<file path="src/rtl/z_digit_subtractor.sv">
// Digit-serial subtractor: diff = a - b - b_in, DIGIT bits per RUN cycle.
// Borrow generate/propagate chain per digit, borrow registered between digits.
module z_digit_subtractor #(
    parameter int WIDTH = 16,
    parameter int DIGIT = 4
) (
    input  logic             clk,
    input  logic             rst,
    input  logic             start,
    input  logic [WIDTH-1:0] a,
    input  logic [WIDTH-1:0] b,
    input  logic             b_in,
    output logic             busy,
    output logic             done,
    output logic [WIDTH-1:0] diff,
    output logic             b_out,
    output logic             ovf
);
    localparam int NDIG = WIDTH / DIGIT;
    localparam int KW   = (NDIG > 1) ? $clog2(NDIG) : 1;

    typedef enum logic {IDLE = 1'b0, RUN = 1'b1} state_t;

    state_t           state_q;
    logic [WIDTH-1:0] a_q, b_q, res_q, diff_q;
    logic             bor_q, done_q, b_out_q, ovf_q;
    logic [KW-1:0]    k_q;

    logic [DIGIT:0]   bor_d;
    logic [DIGIT-1:0] dig_d;
    logic [WIDTH-1:0] res_d;
    logic             last_d;

    // Operands shift right each RUN cycle, so the active digit is always the low DIGIT bits.
    always_comb begin
        bor_d    = '0;
        dig_d    = '0;
        bor_d[0] = bor_q;
        for (int i = 0; i < DIGIT; i++) begin
            dig_d[i]   = a_q[i] ^ b_q[i] ^ bor_d[i];
            bor_d[i+1] = (~a_q[i] & b_q[i]) | (~(a_q[i] ^ b_q[i]) & bor_d[i]);
        end
        res_d = res_q >> DIGIT;
        res_d[WIDTH-1 -: DIGIT] = dig_d;
        last_d = (k_q == KW'(NDIG - 1));
    end

    always_ff @(posedge clk or posedge rst) begin
        if (rst) begin
            state_q <= IDLE;
            a_q     <= '0;
            b_q     <= '0;
            res_q   <= '0;
            diff_q  <= '0;
            bor_q   <= 1'b0;
            done_q  <= 1'b0;
            b_out_q <= 1'b0;
            ovf_q   <= 1'b0;
            k_q     <= '0;
        end else begin
            done_q <= 1'b0;
            case (state_q)
                IDLE: begin
                    if (start) begin
                        a_q     <= a;
                        b_q     <= b;
                        bor_q   <= b_in;
                        res_q   <= '0;
                        k_q     <= '0;
                        state_q <= RUN;
                    end
                end
                RUN: begin
                    a_q   <= a_q >> DIGIT;
                    b_q   <= b_q >> DIGIT;
                    bor_q <= bor_d[DIGIT];
                    res_q <= res_d;
                    k_q   <= k_q + KW'(1);
                    // Results are published only here, so diff never shows a partial value.
                    if (last_d) begin
                        state_q <= IDLE;
                        diff_q  <= res_d;
                        b_out_q <= bor_d[DIGIT];
                        ovf_q   <= bor_d[DIGIT-1] ^ bor_d[DIGIT];
                        done_q  <= 1'b1;
                    end
                end
                default: state_q <= IDLE;
            endcase
        end
    end

    assign busy  = (state_q == RUN);
    assign done  = done_q;
    assign diff  = diff_q;
    assign b_out = b_out_q;
    assign ovf   = ovf_q;
endmodule

</file>
<file path="config.mk">
export PLATFORM = asap7
export DESIGN_NAME = z_digit_subtractor
export DESIGN_NICKNAME = d
export VERILOG_FILES = /design/src/rtl/z_digit_subtractor.sv
export SDC_FILE = /design/constraint.sdc
export NUM_CORES = 1
export LEC_CHECK = 0
export BUFFER_PORTS_ARGS = -buffer_cell BUFx4_ASAP7_75t_R
export CORE_ASPECT_RATIO = 0.9
export CORE_MARGIN = 1
export CORE_UTILIZATION = 54
export CORNER = BC
export DETAILED_ROUTE_END_ITERATION = 7
export PLACE_DENSITY = 0.78
export SETUP_SLACK_MARGIN = 10.0
export SYNTH_ARGS = -nofsm -noshare
export SYNTH_HDL_FRONTEND = slang
export SYNTH_SLANG_ARGS = --single-unit
</file>
<file path="constraint.sdc">
# times in ps, capacitances in fF
create_clock -name clk -period 370 [get_ports clk]
set_clock_uncertainty 10 [all_clocks]
set_input_delay 74 -clock clk [delete_from_list [all_inputs] [get_ports clk]]
set_output_delay 74 -clock clk [all_outputs]
set_load 3 [all_outputs]
</file>
<file path="asap7_excerpts/config.mk">
# Excerpt of asap7/config.mk
# A value set with ?= is a default, which the design's own settings replace.
export DONT_USE_CELLS          = *x1p*_ASAP7* *xp*_ASAP7*
export DONT_USE_CELLS          += SDF* ICG*
export PLACE_DENSITY ?= 0.60
export MIN_ROUTING_LAYER       ?= M2
export MIN_CLK_ROUTING_LAYER   ?= M4
export MAX_ROUTING_LAYER       ?= M7
</file>
<file path="asap7_excerpts/tech.lef">
# Excerpt of asap7/lef/asap7_tech_1x_201209.lef
LAYER M1
  TYPE ROUTING ;
  DIRECTION VERTICAL ;
  PITCH 0.036 ;
  WIDTH 0.018 ;
END M1
LAYER M2
  TYPE ROUTING ;
  DIRECTION HORIZONTAL ;
  WIDTH 0.018 ;
  PITCH 0.045 0.036 ;
END M2
LAYER M3
  TYPE ROUTING ;
  DIRECTION VERTICAL ;
  PITCH 0.036 ;
  WIDTH 0.018 ;
END M3
LAYER M4
  TYPE ROUTING ;
  DIRECTION HORIZONTAL ;
  PITCH 0.048 ;
  WIDTH 0.024 ;
END M4
LAYER M5
  TYPE ROUTING ;
  DIRECTION VERTICAL ;
  PITCH 0.048 ;
  WIDTH 0.024 ;
END M5
LAYER M6
  TYPE ROUTING ;
  DIRECTION HORIZONTAL ;
  PITCH 0.064 ;
  WIDTH 0.032 ;
END M6
LAYER M7
  TYPE ROUTING ;
  DIRECTION VERTICAL ;
  PITCH 0.064 ;
  WIDTH 0.032 ;
  TYPE ROUTING ;
  DIRECTION VERTICAL ;
END M7
# Excerpt of asap7/lef/asap7sc7p5t_28_R_1x_220121a.lef
SITE asap7sc7p5t
  CLASS CORE ;
  SIZE 0.054 BY 0.270 ;
END asap7sc7p5t
</file>
<file path="asap7_excerpts/setRC.tcl">
# Excerpt of asap7/setRC.tcl
# kohm/um and fF/um, for estimates until the routed wires are extracted.
set_layer_rc -layer M2 -resistance 4.62311E-02 -capacitance 1.84542E-01
set_layer_rc -layer M3 -resistance 3.63251E-02 -capacitance 1.53955E-01
set_layer_rc -layer M4 -resistance 2.03083E-02 -capacitance 1.89434E-01
set_layer_rc -layer M5 -resistance 1.93005E-02 -capacitance 1.71593E-01
set_layer_rc -layer M6 -resistance 1.18619E-02 -capacitance 1.76146E-01
set_layer_rc -layer M7 -resistance 1.25311E-02 -capacitance 1.47030E-01
set_wire_rc -signal -resistance 3.23151E-02 -capacitance 1.73323E-01
set_wire_rc -clock -resistance 5.13971E-02 -capacitance 1.44549E-01
</file>
<file path="asap7_excerpts/cells.lib">
/* Parts of the Liberty data used for synthesis and timing (excerpt, values as in the source). It
   holds, for a selection of cell families, the type with the most total area after synthesis (run
   1). Some cells of the worst setup path after synthesis (run 1) are included. Some of that path's
   arcs have their delay table, in full. Of an arc's conditions, only those that set its delay on
   the path are kept. The other tables are samples, cut to their first index points. Units and
   nominal conditions, the same in each file, are given once. Other cells, attributes and tables are
   omitted. */
/* asap7/lib/NLDM/asap7sc7p5t_AO_RVT_FF_nldm_211120.lib.gz */
library (asap7sc7p5t_AO_RVT_FF_nldm_211120) {
  delay_model : table_lookup;
  capacitive_load_unit (1,ff);
  leakage_power_unit : "1pW";
  time_unit : "1ps";
  voltage_unit : "1V";
  input_threshold_pct_fall : 50;
  input_threshold_pct_rise : 50;
  nom_temperature : 0;
  nom_voltage : 0.77;
  output_threshold_pct_fall : 50;
  output_threshold_pct_rise : 50;
  slew_lower_threshold_pct_fall : 10;
  slew_lower_threshold_pct_rise : 10;
  slew_upper_threshold_pct_fall : 90;
  slew_upper_threshold_pct_rise : 90;
  operating_conditions (PVT_0P77V_0C) {
    process : 1;
    temperature : 0;
    voltage : 0.77;
  }
  cell (AOI21x1_ASAP7_75t_R) {
    area : 0.11664;
    leakage_power () {
      value : 80.7926;
    }
    pin (Y) {
      direction : output;
      function : "(!A1 * !B) + (!A2 * !B)";
      max_capacitance : 23.04;
    }
    pin (A1) {
      direction : input;
      capacitance : 1.23979;
    }
    pin (A2) {
      direction : input;
      capacitance : 1.08977;
    }
    pin (B) {
      direction : input;
      capacitance : 1.24162;
    }
  }
}
/* asap7/lib/NLDM/asap7sc7p5t_INVBUF_RVT_FF_nldm_220122.lib.gz */
library (asap7sc7p5t_INVBUF_RVT_FF_nldm_211120) {
  lu_table_template (delay_template_7x7_x1) {
    variable_1 : input_net_transition;
    variable_2 : total_output_net_capacitance;
  }
  cell (INVx1_ASAP7_75t_R) {
    area : 0.04374;
    pin (Y) {
      direction : output;
      function : "!A";
      max_capacitance : 46.08;
      timing () {
        related_pin : "A";
        timing_sense : negative_unate;
        timing_type : combinational;
        cell_fall (delay_template_7x7_x1) {
          index_1 ("5, 10, 20, 40, 80, 160, 320");
          index_2 ("0.72, 1.44, 2.88, 5.76, 11.52, 23.04, 46.08");
          values ( \
            "4.69356, 6.37879, 9.72935, 16.3992, 29.7051, 56.2699, 109.458", \
            "5.91043, 7.93671, 11.3697, 17.9746, 31.2557, 57.8164, 110.967", \
            "7.4414, 10.1602, 14.3589, 21.2492, 34.4354, 61.0358, 114.182", \
            "9.35102, 13.0167, 18.6943, 27.2499, 40.9069, 67.4718, 120.526", \
            "11.6061, 16.525, 24.021, 35.6269, 53.035, 80.1167, 133.667", \
            "14.0438, 20.6049, 30.6629, 45.8437, 69.4384, 104.651, 159.314", \
            "15.9662, 24.7547, 38.2493, 58.9832, 90.5531, 137.12, 207.424" \
          );
        }
      }
    }
    pin (A) {
      direction : input;
      capacitance : 0.683716;
    }
  }
}
/* asap7/lib/NLDM/asap7sc7p5t_OA_RVT_FF_nldm_211120.lib.gz */
library (asap7sc7p5t_OA_RVT_FF_nldm_211120) {
  lu_table_template (delay_template_7x7_x1) {
    variable_1 : input_net_transition;
    variable_2 : total_output_net_capacitance;
  }
  cell (OA211x2_ASAP7_75t_R) {
    area : 0.11664;
    leakage_power () {
      value : 109.87;
    }
    pin (Y) {
      direction : output;
      function : "(A1 * B * C) + (A2 * B * C)";
      max_capacitance : 92.16;
    }
    pin (A1) {
      direction : input;
      capacitance : 0.541166;
    }
    pin (A2) {
      direction : input;
      capacitance : 0.570419;
    }
    pin (B) {
      direction : input;
      capacitance : 0.437017;
    }
    pin (C) {
      direction : input;
      capacitance : 0.447261;
    }
  }
  cell (OA21x2_ASAP7_75t_R) {
    area : 0.10206;
    pin (Y) {
      direction : output;
      function : "(A1 * B) + (A2 * B)";
      max_capacitance : 92.16;
      timing () {
        related_pin : "B";
        timing_sense : positive_unate;
        timing_type : combinational;
        when : "(A1 * !A2)";
        cell_rise (delay_template_7x7_x1) {
          index_1 ("5, 10, 20, 40, 80, 160, 320");
          index_2 ("1.44, 2.88, 5.76, 11.52, 23.04, 46.08, 92.16");
          values ( \
            "16.2206, 18.7715, 23.1502, 31.1067, 46.4611, 76.8978, 137.659", \
            "17.1387, 19.688, 24.067, 32.0298, 47.3849, 77.8255, 138.587", \
            "18.9316, 21.4773, 25.8598, 33.8223, 49.1643, 79.6105, 140.368", \
            "21.713, 24.3251, 28.7729, 36.8195, 52.1936, 82.6403, 143.418", \
            "25.7161, 28.3808, 32.8934, 40.9589, 56.4464, 86.9932, 147.727", \
            "31.0501, 33.8855, 38.5195, 46.6284, 62.1785, 92.6434, 153.608", \
            "37.5161, 40.666, 45.6937, 54.1401, 69.7116, 100.244, 161.192" \
          );
        }
      }
    }
    pin (A1) {
      direction : input;
      capacitance : 0.618357;
    }
    pin (A2) {
      direction : input;
      capacitance : 0.64849;
    }
    pin (B) {
      direction : input;
      capacitance : 0.636321;
    }
  }
}
/* asap7/lib/NLDM/asap7sc7p5t_SIMPLE_RVT_FF_nldm_211120.lib.gz */
library (asap7sc7p5t_SIMPLE_RVT_FF_nldm_250407) {
  power_lut_template (power_template_7x7) {
    variable_1 : input_transition_time;
    variable_2 : total_output_net_capacitance;
  }
  cell (NAND2x1_ASAP7_75t_R) {
    area : 0.08748;
    cell_leakage_power : 73.0228;
    leakage_power () {
      value : 73.0228;
    }
    pin (Y) {
      direction : output;
      function : "(!A) + (!B)";
      max_capacitance : 46.08;
      internal_power () {
        related_pin : "B";
        rise_power (power_template_7x7) {
          index_1 ("5, 10");
          index_2 ("0.72, 1.44, 2.88");
          values ( \
            "0.258992, 0.283162, 0.305277", \
            "0.236216, 0.257186, 0.281577" \
          );
        }
      }
    }
    pin (A) {
      direction : input;
      capacitance : 1.07898;
    }
    pin (B) {
      direction : input;
      capacitance : 1.08055;
    }
  }
}
/* asap7/lib/NLDM/asap7sc7p5t_SEQ_RVT_FF_nldm_220123.lib */
library (asap7sc7p5t_SEQ_RVT_FF_nldm_220123) {
  power_lut_template (passive_power_template_7x1) {
    variable_1 : input_transition_time;
  }
  cell (DFFASRHQNx1_ASAP7_75t_R) {
    area : 0.37908;
    leakage_power () {
      value : 190.671;
    }
    pin (QN) {
      direction : output;
      function : "IQN";
      max_capacitance : 46.08;
    }
    pin (CLK) {
      direction : input;
      capacitance : 0.503152;
      internal_power () {
        when : "(!D * !RESETN * !SETN * !QN)";
        rise_power (passive_power_template_7x1) {
          index_1 ("5, 10");
          values ( \
            "0.3345, 0.32966" \
          );
        }
      }
    }
    pin (D) {
      direction : input;
      capacitance : 0.623429;
    }
    pin (RESETN) {
      direction : input;
      capacitance : 0.802909;
    }
    pin (SETN) {
      direction : input;
      capacitance : 1.16446;
    }
    ff (IQN,IQNN) {
      clear : "!SETN";
      clocked_on : "CLK";
      next_state : "!D";
      preset : "!RESETN";
    }
  }
}
</file>
Cells and area after synthesis (run 1), for the excerpt's cell types
{ "synth_cells_by_type": {"columns": ["cell_type", "n", "total_area_um2"], "rows": [
  ["DFFASRHQNx1", 67, 25.398],
  ["NAND2x1", 47, 4.112],
  ["OA211x2", 32, 3.732],
  ["AOI21x1", 24, 2.799],
  ["OA21x2", 19, 1.939],
  ["INVx1", 32, 1.400],
  ["types not in the excerpt (16)", 65, 6.984],
  ["all cells", 286, 46.364]
]} }

Slew, load and delay along the worst setup path after synthesis (run 1)
OpenSTA, ideal clock, no wires.
{ "synth_path_start": {"path_type": "register to register", "launch_clock_arrival_ps": 0.0} }
{ "synth_arcs": {"columns": ["cell_type", "arc", "edge_in_out", "input_slew_ps", "load_cap_fF", "arc_delay_ps"], "rows": [
  ["DFFASRHQNx1", "CLK to QN", "rise to rise", 0.0, 1.22, 37.9],
  ["INVx1", "A to Y", "rise to fall", 16.9, 2.24, 11.7],
  ["FAx1", "B to CON", "fall to rise", 14.8, 0.68, 17.5],
  ["INVx1", "A to Y", "rise to fall", 26.5, 1.65, 11.8],
  ["FAx1", "CI to CON", "fall to rise", 14.4, 1.65, 21.2],
  ["FAx1", "CI to CON", "rise to fall", 36.0, 1.60, 23.2],
  ["INVx1", "A to Y", "fall to rise", 30.7, 1.65, 14.4],
  ["FAx1", "CI to SN", "rise to fall", 17.6, 2.12, 47.7],
  ["NAND2x1", "A to Y", "fall to rise", 37.8, 0.64, 15.7],
  ["OA21x2", "B to Y", "rise to rise", 16.1, 0.62, 16.8]
]} }
{ "synth_path_end": {"t_arrival_ps": 217.9, "required_ps": 345.3, "path_slack_ps": 127.5} }

==> results of run 1 <==
-- critical path, stage by stage (launching register included) --
cell and delay (ps):
DFFASRHQNx1 46, INVx1 12, FAx1 18, INVx1 12
FAx1 22, FAx1 24, INVx1 15, FAx1 52
NAND2x1 18, OA21x2 17
-- worst max-delay path by stage --
stage / start / to / slack [ps] / cells after the start
3_5_place_dp: start / b_q[13]$_DFFE_PP0P_ / 97 / 4
2_1_floorplan: b_q[0]$_DFFE_PP0P_ / diff[15]$_DFFE_PP0P_ / 127 / 9
3_3_place_gp: start / b_q[14]$_DFFE_PP0P_ / 101 / 4
5_1_grt: b_q[0]$_DFFE_PP0P_ / diff[15]$_DFFE_PP0P_ / 102 / 9
4_1_cts: b_q[0]$_DFFE_PP0P_ / diff[15]$_DFFE_PP0P_ / 110 / 9
6_report: b_q[0]$_DFFE_PP0P_ / diff[15]$_DFFE_PP0P_ / 110 / 9
-- layer usage --
metal | up-vias | track usage [%]
M7 | - | 0
M6 | 0 | 0
M5 | 0 | 3.32
M4 | 45 | 2.87
M3 | 204 | 14.4
M2 | 1647 | 18.7
M1 | 1093 | -
-- layout make-up --
class | instances | share of cell area [%]
inverter | 33 | 2.75
tie | 67 | 5.25
sequential | 67 | 45.5
clock buffer | 13 | 1.88
tap | 64 | 3.35
multi-input combinational | 164 | 30.8
timing repair buffer | 57 | 10.4
-- logic make-up after synthesis --
logic type | after synthesis | synth area share [%]
other cells | 1 | 0.0943
buf+inv | 54 | 8.02
simple gates | 67 | 12.7
flops | 67 | 54.8
compound gates | 91 | 22.0
xor+xnor | 2 | 0.692
fa+ha+maj | 4 | 1.76
-- registers in the layout (all words and copies together), names as in the netlist --
name	count
a_q	16
b_q	16
diff	16
res_q	12
k_q	2
b_out	1
bor_q	1
busy	1
done	1
ovf	1
-- through the flow --
stage | instance area, um^2 | setup slack, ps | instances | utilization (%)
floorplan | 49.3 | 127 | 352 | -
global placement | 54.7 | 101 | 452 | 65.2
detailed placement | 54.7 | 97.2 | 452 | 65.2
CTS | 55.8 | 110 | 465 | 66.4
global route | 55.8 | 102 | 465 | 66.4
finish | 55.8 | 110 | 465 | 66.4
-- cell usage in the layout, fill, tap and decap left out, drive strengths merged --
cell / count
AND2: 2
AND3: 3
AO21: 5
AOI21: 24
BUF: 70
DFFASRHQN: 67
FA: 4
INV: 33
NAND2: 47
OA21: 19
OA211: 32
OAI21: 11
OR2: 3
OR3: 12
TIEHI: 67
XNOR2: 2
-- power groups by stage --
stage / Sequential, uW / Clock [uW] / Combinational, uW
2_1_floorplan: 543 / 0 / 514
3_3_place_gp: 555 / 0 / 599
3_5_place_dp: 557 / 0 / 605
4_1_cts: 548 / 143 / 607
5_1_grt: 554 / 150 / 631
6_report: 548 / 142 / 604
==> run metrics, run 1 <==
Area Growth Syn to Fin=20.3%; Critical Path Fanout Max=2; Comb pwr share=between 40% and 50%; Synth Register Bits=67; hold slack=25.7 ps; hold buffer count at CTS=0; Worst R2R Setup Slack=between 100 and 150 ps; DR top layer=M5; Die ar.=about 130 um^2; Slew Limit Headroom=between 20% and 30%; CTS tree=built; gr usage total=7.90%; outcome=finished clean; yosys warns=1; hold depth=1; final setup vio count=0; Num CTS Buffers=9; Final Max Tran Viols=0; Worst Tran Pin Value=between 200 and 250 ps; Core Footprint=84.0 um^2; cell count after synthesis=approximately 290; H-Tree Depth=3; FILL cells=435; Clock Sink Count=67; P_leak=approximately 0.025 uW; Synth top area share=between 50% and 60%; ys async rst share=100%; max-cap viol count=0; switching pwr=approximately 480 uW; final hold violations=0; largest net degree at the start of global routing=68; GPL Wtd Cong=0.538; share of layout cells above drive strength 1=approximately 33%; Startpoint Class=flip-flop; top post-synthesis cells by count=67 x DFFASRHQNx1, 47 x NAND2x1, 32 x INVx1, 32 x OA211x2, 24 x AOI21x1; cells on worst reg2reg path=9; fmax=about 3900 MHz; Tmin final=~260 ps; Clock power frac=approximately 11%; DIE HEIGHT=about 11 um; power density over cell area=~23,000 nW/um^2; Switching Share=between 30% and 40%; RSZ-0062 raised after global routing=false; Synth Flop Type=DFFASRHQNx1; Min-Delay Endpoint=a_q[4]$_DFFE_PP0P_; Worst-path clk slew=between 20 and 25 ps; setup TNS=0 ps; setup bufs post-CTS=0; nets@finish=about 440; worst path required time=393 ps; vias per inst=about 6.4; remaining global-route overflow=0; source of the worst hold timing path=a_q[8]$_DFFE_PP0P_; worst path arrival time=approximately 280 ps; M2 Wirelength=between 200 and 300 um; routed length per instance=between 1.5 and 2 um; DRC viols=0; dpl hpwl=between 500 and 600 um; Reg area=25.4 um^2; Cell Rows=32; WL final=~800 um; cell taking the most area after synthesis=DFFASRHQNx1; post-cts resize count=0; Pint=816 uW; first-pass GRT wire length=1280 um; # IOs=56; diodes inserted=0; Longest Clk Path Bufs=2; WL M4=88 um; Multi-input gate area=approximately 17 um^2; Design Power=1290 uW; register area share after synthesis=a little over half; Crit. End Element=flip-flop; DR iter-0 viols=127; number of global-route vias before repair=2,803; Die W=around 12 um; syn avg cell area=0.162 um^2; drt first pass iters=3; Synth area leaders=DFFASRHQNx1 55%, NAND2x1 8.9%, OA211x2 8.1%; Initial Utilization=55.2%; PortBufs=55; worst r2r src=b_q[0]$_DFFE_PP0P_; DRT antenna net count=0; M3 wire len=around 370 um; clk root buf=BUFx2; final period utilization=a little over two thirds; most common cell in the netlist=DFFASRHQNx1; Critical R2R Capture=diff[15]$_DFFE_PP0P_; via count=2,989; Setup CP Type=reg2reg; maximum vdd ir drop=~7500 uV; Clk Latency, worst-skew pair=approximately 45 ps; sequential power share=42.3%; Min-Delay Path Class=reg2reg; mapped cell area=approximately 46 um^2; Synth cell types=22
Power figures use the tool's default switching activity.
==> run 2, diff against run 1 <==
==> constraint.sdc (replaced) <==
# times in ps, capacitances in fF
create_clock -name clk -period 255 [get_ports clk]
set_clock_uncertainty 10 [all_clocks]
set_input_delay 51 -clock clk [delete_from_list [all_inputs] [get_ports clk]]
set_output_delay 51 -clock clk [all_outputs]
set_load 3 [all_outputs]
==> run metrics, run 2 (same netlist as run 1, synthesis figures left out) <==
outcome=finished clean (unchanged); worst path required time=278 ps (was 393 ps); Initial Utilization=55.2% (unchanged); Comb pwr share=46.7% (about the same); final period utilization=96.9% (was 70.2%); routed length per instance=1.66 um (was 1.68 um); Pint=1300 uW (was 816 uW); Startpoint Class=flip-flop (unchanged); DRT antenna net count=0 (unchanged); WL final=796 um (was 782 um); Cell Rows=32 (unchanged); Tmin final=247 ps (was 260 ps); GRT M3 Usage=14.8% (was 14.4%); Switching Share=35.9% (was 36.9%); CP peak stage delay=46 ps (was 52 ps); Die W=11.8 um (unchanged); Clock power frac=14.2% (was 11.0%); Critical Path Fanout Max=2 (unchanged); CP bufs+invs=3 (unchanged); drt first pass iters=2 (was 3); fmax=4050 MHz (was 3850 MHz); Min-Delay Path Class=in2async (was reg2reg); switching pwr=730 uW (was 478 uW); slowest CP cell=DFFASRHQNx1 (was FAx1); critical path, cell by cell=INVx2 -> FAx1 -> INVx1 -> FAx1 -> FAx1 -> INVx1 -> FAx1 -> XNOR2x2 -> NAND2x1 -> OA21x2 (was INVx1 -> FAx1 -> INVx1 -> FAx1 -> FAx1 -> INVx1 -> FAx1 -> NAND2x1 -> OA21x2); M4 usage=3.25% (was 2.87%); largest net degree at the start of global routing=68 (unchanged); most used cell along the critical path=FAx1 (unchanged); Final Max Tran Viols=0 (unchanged); RSZ-0062 raised after global routing=true (was false); maximum vdd ir drop=12,000 uV (was 7490 uV); power density over cell area=35,300 nW/um^2 (was 23,200 nW/um^2); diodes inserted=0 (unchanged); first-pass GRT wire length=1300 um (was 1280 um); via count=3,084 (was 2,989); H-Tree Depth=3 (unchanged); hold buffer count at CTS=0 (unchanged); vias per inst=6.44 (was 6.43); cells on worst reg2reg path=10 (was 9); Core Footprint=84.0 um^2 (unchanged); Design Power=2030 uW (was 1290 uW); Worst R2R Setup Slack=8 ps (was 110 ps); Critical R2R Capture=ovf$_DFFE_PP0P_ (was diff[15]$_DFFE_PP0P_); sequential power share=39.1% (was 42.3%); gr usage total=8.07% (was 7.90%); Worst-path clk slew=25 ps (was 22 ps); gr busiest metal=M2 (unchanged); M2 GRT Util=18.9% (was 18.7%); final hold violations=0 (unchanged); CP top delay family=adder cells (unchanged); max-cap viol count=0 (unchanged); Slew Limit Headroom=66.3% (was 29.5%); Longest Clk Path Bufs=2 (unchanged); dpl hpwl=550 um (was 518 um); fin util=68.5% (was 66.4%); number of global-route vias before repair=2,814 (was 2,803); DRC viols=0 (unchanged); P_leak=0.0269 uW (was 0.0254 uW); most frequent cells in the layout=67 x DFFASRHQNx1, 67 x TIEHIx1, 55 x BUFx4, 47 x NAND2x1, 32 x OA211x2 (unchanged); hold slack=14.1 ps (was 25.7 ps); Num CTS Buffers=9 (unchanged); final setup vio count=0 (unchanged); Clock Sink Count=67 (unchanged); clk root buf=BUFx2 (unchanged); Crit. End Element=flip-flop (unchanged); DIE HEIGHT=10.8 um (unchanged); WP depth=10 (was 9); Clk Latency, worst-skew pair=46 ps (was 45 ps); nets@finish=450 (was 439); # IOs=56 (unchanged); DR iter-0 viols=112 (was 127); Area Growth Syn to Fin=24.1% (was 20.3%); worst path arrival time=270 ps (was 282 ps); Worst Tran Pin Value=108 ps (was 226 ps); Setup CP Type=reg2reg (unchanged); share of layout cells above drive strength 1=35.2% (was 32.7%); GPL Wtd Cong=0.576 (was 0.538); worst r2r src=bor_q$_DFFE_PP0P_ (was b_q[0]$_DFFE_PP0P_); remaining global-route overflow=0 (unchanged); PortBufs=55 (unchanged); CTS tree=built (unchanged); Die ar.=127 um^2 (unchanged)
-- run 2: changes by cell type in the layout (fill, tap and decap cells not counted) --
cell / delta
BUFx3: +9
BUFx12: +2
BUFx2: -2
BUFx6f: +2
BUFx8: +1
INVx1: -1
INVx2: +1
INVx3: +1
INVx5: +1
-- run 2: layout make-up --
| type | instances | area [um^2] |
|---|---|---|
| clock buffer | 14 | 1.55 |
| clock inverter | 2 | 0.175 |
| fill | 446 | 26.4 |
| inverter | 33 | 1.55 |
| multi-input combinational | 164 | 17.2 |
| sequential | 67 | 25.4 |
| tap | 64 | 1.87 |
| tie | 67 | 2.93 |
| timing repair buffer | 68 | 6.87 |
-- run 2: how the worst max path moves through the flow --
stage,from,end,slack [ps]
2_1_floorplan,b_q[0]$_DFFE_PP0P_,diff[15]$_DFFE_PP0P_,12
3_3_place_gp,b_q[0]$_DFFE_PP0P_,diff[15]$_DFFE_PP0P_,5
3_5_place_dp,b_q[0]$_DFFE_PP0P_,diff[15]$_DFFE_PP0P_,2
4_1_cts,bor_q$_DFFE_PP0P_,ovf$_DFFE_PP0P_,10
5_1_grt,b_q[0]$_DFFE_PP0P_,diff[15]$_DFFE_PP0P_,-0.7
6_report,bor_q$_DFFE_PP0P_,ovf$_DFFE_PP0P_,8
-- run 2: power by group through the flow --
| stage | clock [uW] | combinational [uW] | sequential, uW |
|---|---|---|---|
| 2_1_floorplan | 0 | 746 | 788 |
| 3_3_place_gp | 0 | 873 | 804 |
| 3_5_place_dp | 0 | 882 | 808 |
| 4_1_cts | 290 | 922 | 795 |
| 5_1_grt | 302 | 990 | 805 |
| 6_report | 289 | 949 | 795 |
-- run 2: through the flow --
step | cell area (um^2) | cells | setup TNS (ps) | setup slack, ps
3_3_place_gp | 55.4 | 458 | 0 | 5.12
6_report | 57.5 | 479 | 0 | 7.90
2_1_floorplan | 49.3 | 352 | 0 | 12.5
4_1_cts | 57.4 | 477 | 0 | 9.54
5_1_grt | 57.5 | 479 | -1.21 | -0.669
3_5_place_dp | 55.4 | 458 | 0 | 2.32
-- run 2: repair_timing --
item	4_1_cts	5_1_grt
resized for setup	1	0
setup buffers	3	2
endpoints found under the setup margin	2	5
pin swaps	6	2
-- run 2: layer usage --
| metal | vias up | wire length (um) |
|---|---|---|
| M7 | - | 0 |
| M6 | 0 | 0 |
| M5 | 0 | 30 |
| M4 | 45 | 94 |
| M3 | 204 | 388 |
| M2 | 1718 | 282 |
| M1 | 1117 | - |
-- run 2: worst min-delay path, stage by stage --
cell and delay, ps:
BUFx4 16, INVx2 5, BUFx6f 26
==> run 3, diff against run 2 <==
--- a/config.mk
+++ b/config.mk
@@ -11,6 +11,7 @@
 export CORE_UTILIZATION = 54
 export CORNER = BC
 export DETAILED_ROUTE_END_ITERATION = 7
+export MAX_ROUTING_LAYER = M5
 export PLACE_DENSITY = 0.78
 export SETUP_SLACK_MARGIN = 10.0
 export SYNTH_ARGS = -nofsm -noshare
==> run metrics, run 3 (same netlist as run 1, synthesis figures left out) <==
outcome=finished clean (unchanged); Comb pwr share=47.5% (was 46.7%); worst path arrival time=270 ps (about the same); Area Growth Syn to Fin=23.6% (was 24.1%); Slew Limit Headroom=70.6% (was 66.3%); DRT antenna net count=0 (unchanged); Die ar.=127 um^2 (unchanged); pre-CTS WS=2.06 ps (was 2.32 ps); Min-Delay Path Class=in2async (unchanged); Cell Rows=32 (unchanged); routed length per instance=1.67 um (was 1.66 um); CP top delay family=adder cells (unchanged); most frequent cells in the layout=67 x DFFASRHQNx1, 67 x TIEHIx1, 55 x BUFx4, 47 x NAND2x1, 32 x OA211x2 (unchanged); Longest Clk Path Bufs=2 (unchanged); WL M4=83 um (was 94 um); H-Tree Depth=3 (unchanged); DIE HEIGHT=10.8 um (unchanged); # IOs=56 (unchanged); Pint=1290 uW (was 1300 uW); Die W=11.8 um (unchanged); Worst-path clk slew=24 ps (was 25 ps); dpl hpwl=551 um (was 550 um); switching pwr=719 uW (was 730 uW); CTS tree=built (unchanged); Worst Tran Pin Value=94.0 ps (was 108 ps); hold slack=16.4 ps (was 14.1 ps); DRC viols=0 (unchanged); Setup CP Type=reg2reg (unchanged); number of global-route vias before repair=2,783 (was 2,814); Num CTS Buffers=9 (unchanged); most used cell along the critical path=FAx1 (unchanged); max-cap viol count=0 (unchanged); worst path required time=277 ps (was 278 ps); Tmin final=249 ps (was 247 ps); Clock Sink Count=67 (unchanged); clk root buf=BUFx2 (unchanged); Worst R2R Setup Slack=6 ps (was 8 ps); diodes inserted=0 (unchanged); fmax=4020 MHz (was 4050 MHz); Critical R2R Capture=diff[15]$_DFFE_PP0P_ (was ovf$_DFFE_PP0P_); WL final=795 um (was 796 um); RSZ-0062 raised after global routing=true (unchanged); DR iter-0 viols=123 (was 112); Crit. End Element=flip-flop (unchanged); worst r2r src=b_q[0]$_DFFE_PP0P_ (was bor_q$_DFFE_PP0P_); drt first pass iters=4 (was 2); Placed Area=55.4 um^2 (unchanged); Startpoint Class=flip-flop (unchanged); share of layout cells above drive strength 1=34.6% (was 35.2%); P_leak=0.0268 uW (was 0.0269 uW); CP bufs+invs=4 (was 3); critical path, cell by cell=INVx1 -> FAx1 -> INVx1 -> FAx1 -> FAx1 -> INVx1 -> FAx1 -> BUFx3 -> NAND2x1 -> OA21x2 (was INVx2 -> FAx1 -> INVx1 -> FAx1 -> FAx1 -> INVx1 -> FAx1 -> XNOR2x2 -> NAND2x1 -> OA21x2); remaining global-route overflow=0 (unchanged); PnR worst setup slack=6.25 ps (was 7.90 ps); M2 Wirelength=292 um (was 282 um); Clk Latency, worst-skew pair=45 ps (was 46 ps); via count=3,056 (was 3,084); slowest CP cell=DFFASRHQNx1 (unchanged); Final Max Tran Viols=0 (unchanged); first-pass GRT wire length=1300 um (about the same); maximum vdd ir drop=11,400 uV (was 12,000 uV); M3 wire len=376 um (was 388 um); Initial Utilization=55.2% (unchanged); nets@finish=450 (unchanged); largest net degree at the start of global routing=68 (unchanged); final setup vio count=0 (unchanged); Critical Path Fanout Max=2 (unchanged); CP peak stage delay=45 ps (was 46 ps); final period utilization=97.6% (was 96.9%); sequential power share=39.7% (was 39.1%); design area=57.3 um^2 (was 57.5 um^2); GPL Wtd Cong=0.621 (was 0.576); cells on worst reg2reg path=10 (unchanged); Core Footprint=84.0 um^2 (unchanged); Design Power=2000 uW (was 2030 uW); Clock power frac=12.8% (was 14.2%); final hold violations=0 (unchanged); power density over cell area=35,000 nW/um^2 (was 35,300 nW/um^2); vias per inst=6.41 (was 6.44); Switching Share=35.9% (about the same); PortBufs=55 (unchanged); gr usage total=10.5% (was 8.07%)
-- run 3: worst max path at each step --
stage | start | end | slack (ps) | cells after the start
after global placement | b_q[0]$_DFFE_PP0P_ | diff[15]$_DFFE_PP0P_ | 5 | 9
after detailed placement | b_q[0]$_DFFE_PP0P_ | diff[15]$_DFFE_PP0P_ | 2 | 9
after floorplan | b_q[0]$_DFFE_PP0P_ | diff[15]$_DFFE_PP0P_ | 12 | 9
final | b_q[0]$_DFFE_PP0P_ | diff[15]$_DFFE_PP0P_ | 6 | 10
after CTS | a_q[0]$_DFFE_PP0P_ | diff[15]$_DFFE_PP0P_ | 6 | 8
after global routing | a_q[0]$_DFFE_PP0P_ | diff[15]$_DFFE_PP0P_ | -1 | 9
-- run 3: power groups by stage --
stage,Combinational (uW),Clock [uW],Sequential [uW]
floorplan,746,0,788
finish,953,256,795
global route,995,269,805
global placement,874,0,804
detailed placement,883,0,808
CTS,922,258,795
-- run 3: what timing repair did --
| action | 4_1_cts | 5_1_grt |
|---|---|---|
| gates resized for setup | 0 | 1 |
| hold buffers | 0 | 0 |
| setup buffers | 3 | 2 |
| setup endpoints to repair | 2 | 5 |
| pin swaps | 6 | 2 |
-- run 3: worst min-delay path, cell delays in order --
cell and delay [ps]:
BUFx4 16, INVx2 5, BUFx6f 27
-- run 3: stage by stage --
stage                     setup TNS (ps)  std cells  utilization, %
final                                  0        477            68.2
after global routing               -1.18        477            68.2
after CTS                              0        475            68.0
after detailed placement               0        458            65.9
after global placement                 0        458            65.9
after floorplan                        0        352               -
-- run 3: area by class of cell --
| type | instances | area, um^2 |
|---|---|---|
| fillers | 446 | 26.7 |
| flip-flops and latches | 67 | 25.4 |
| multi-input cells | 164 | 17.3 |
| repair buffers | 68 | 6.87 |
| tie cells | 67 | 2.93 |
| well taps | 64 | 1.87 |
| inverters | 33 | 1.53 |
| clock buffers | 13 | 1.37 |
| clock inverters | 1 | 0.0729 |
-- run 3: routing by layer --
metal | vias to the layer above | part of all wire [%] | GRT usage (%)
M7 | - | 0 | -
M6 | 0 | 0 | -
M5 | 0 | 5.3 | 3.42
M4 | 45 | 10 | 2.58
M3 | 223 | 47 | 14.9
M2 | 1673 | 37 | 19.1
M1 | 1115 | - | -
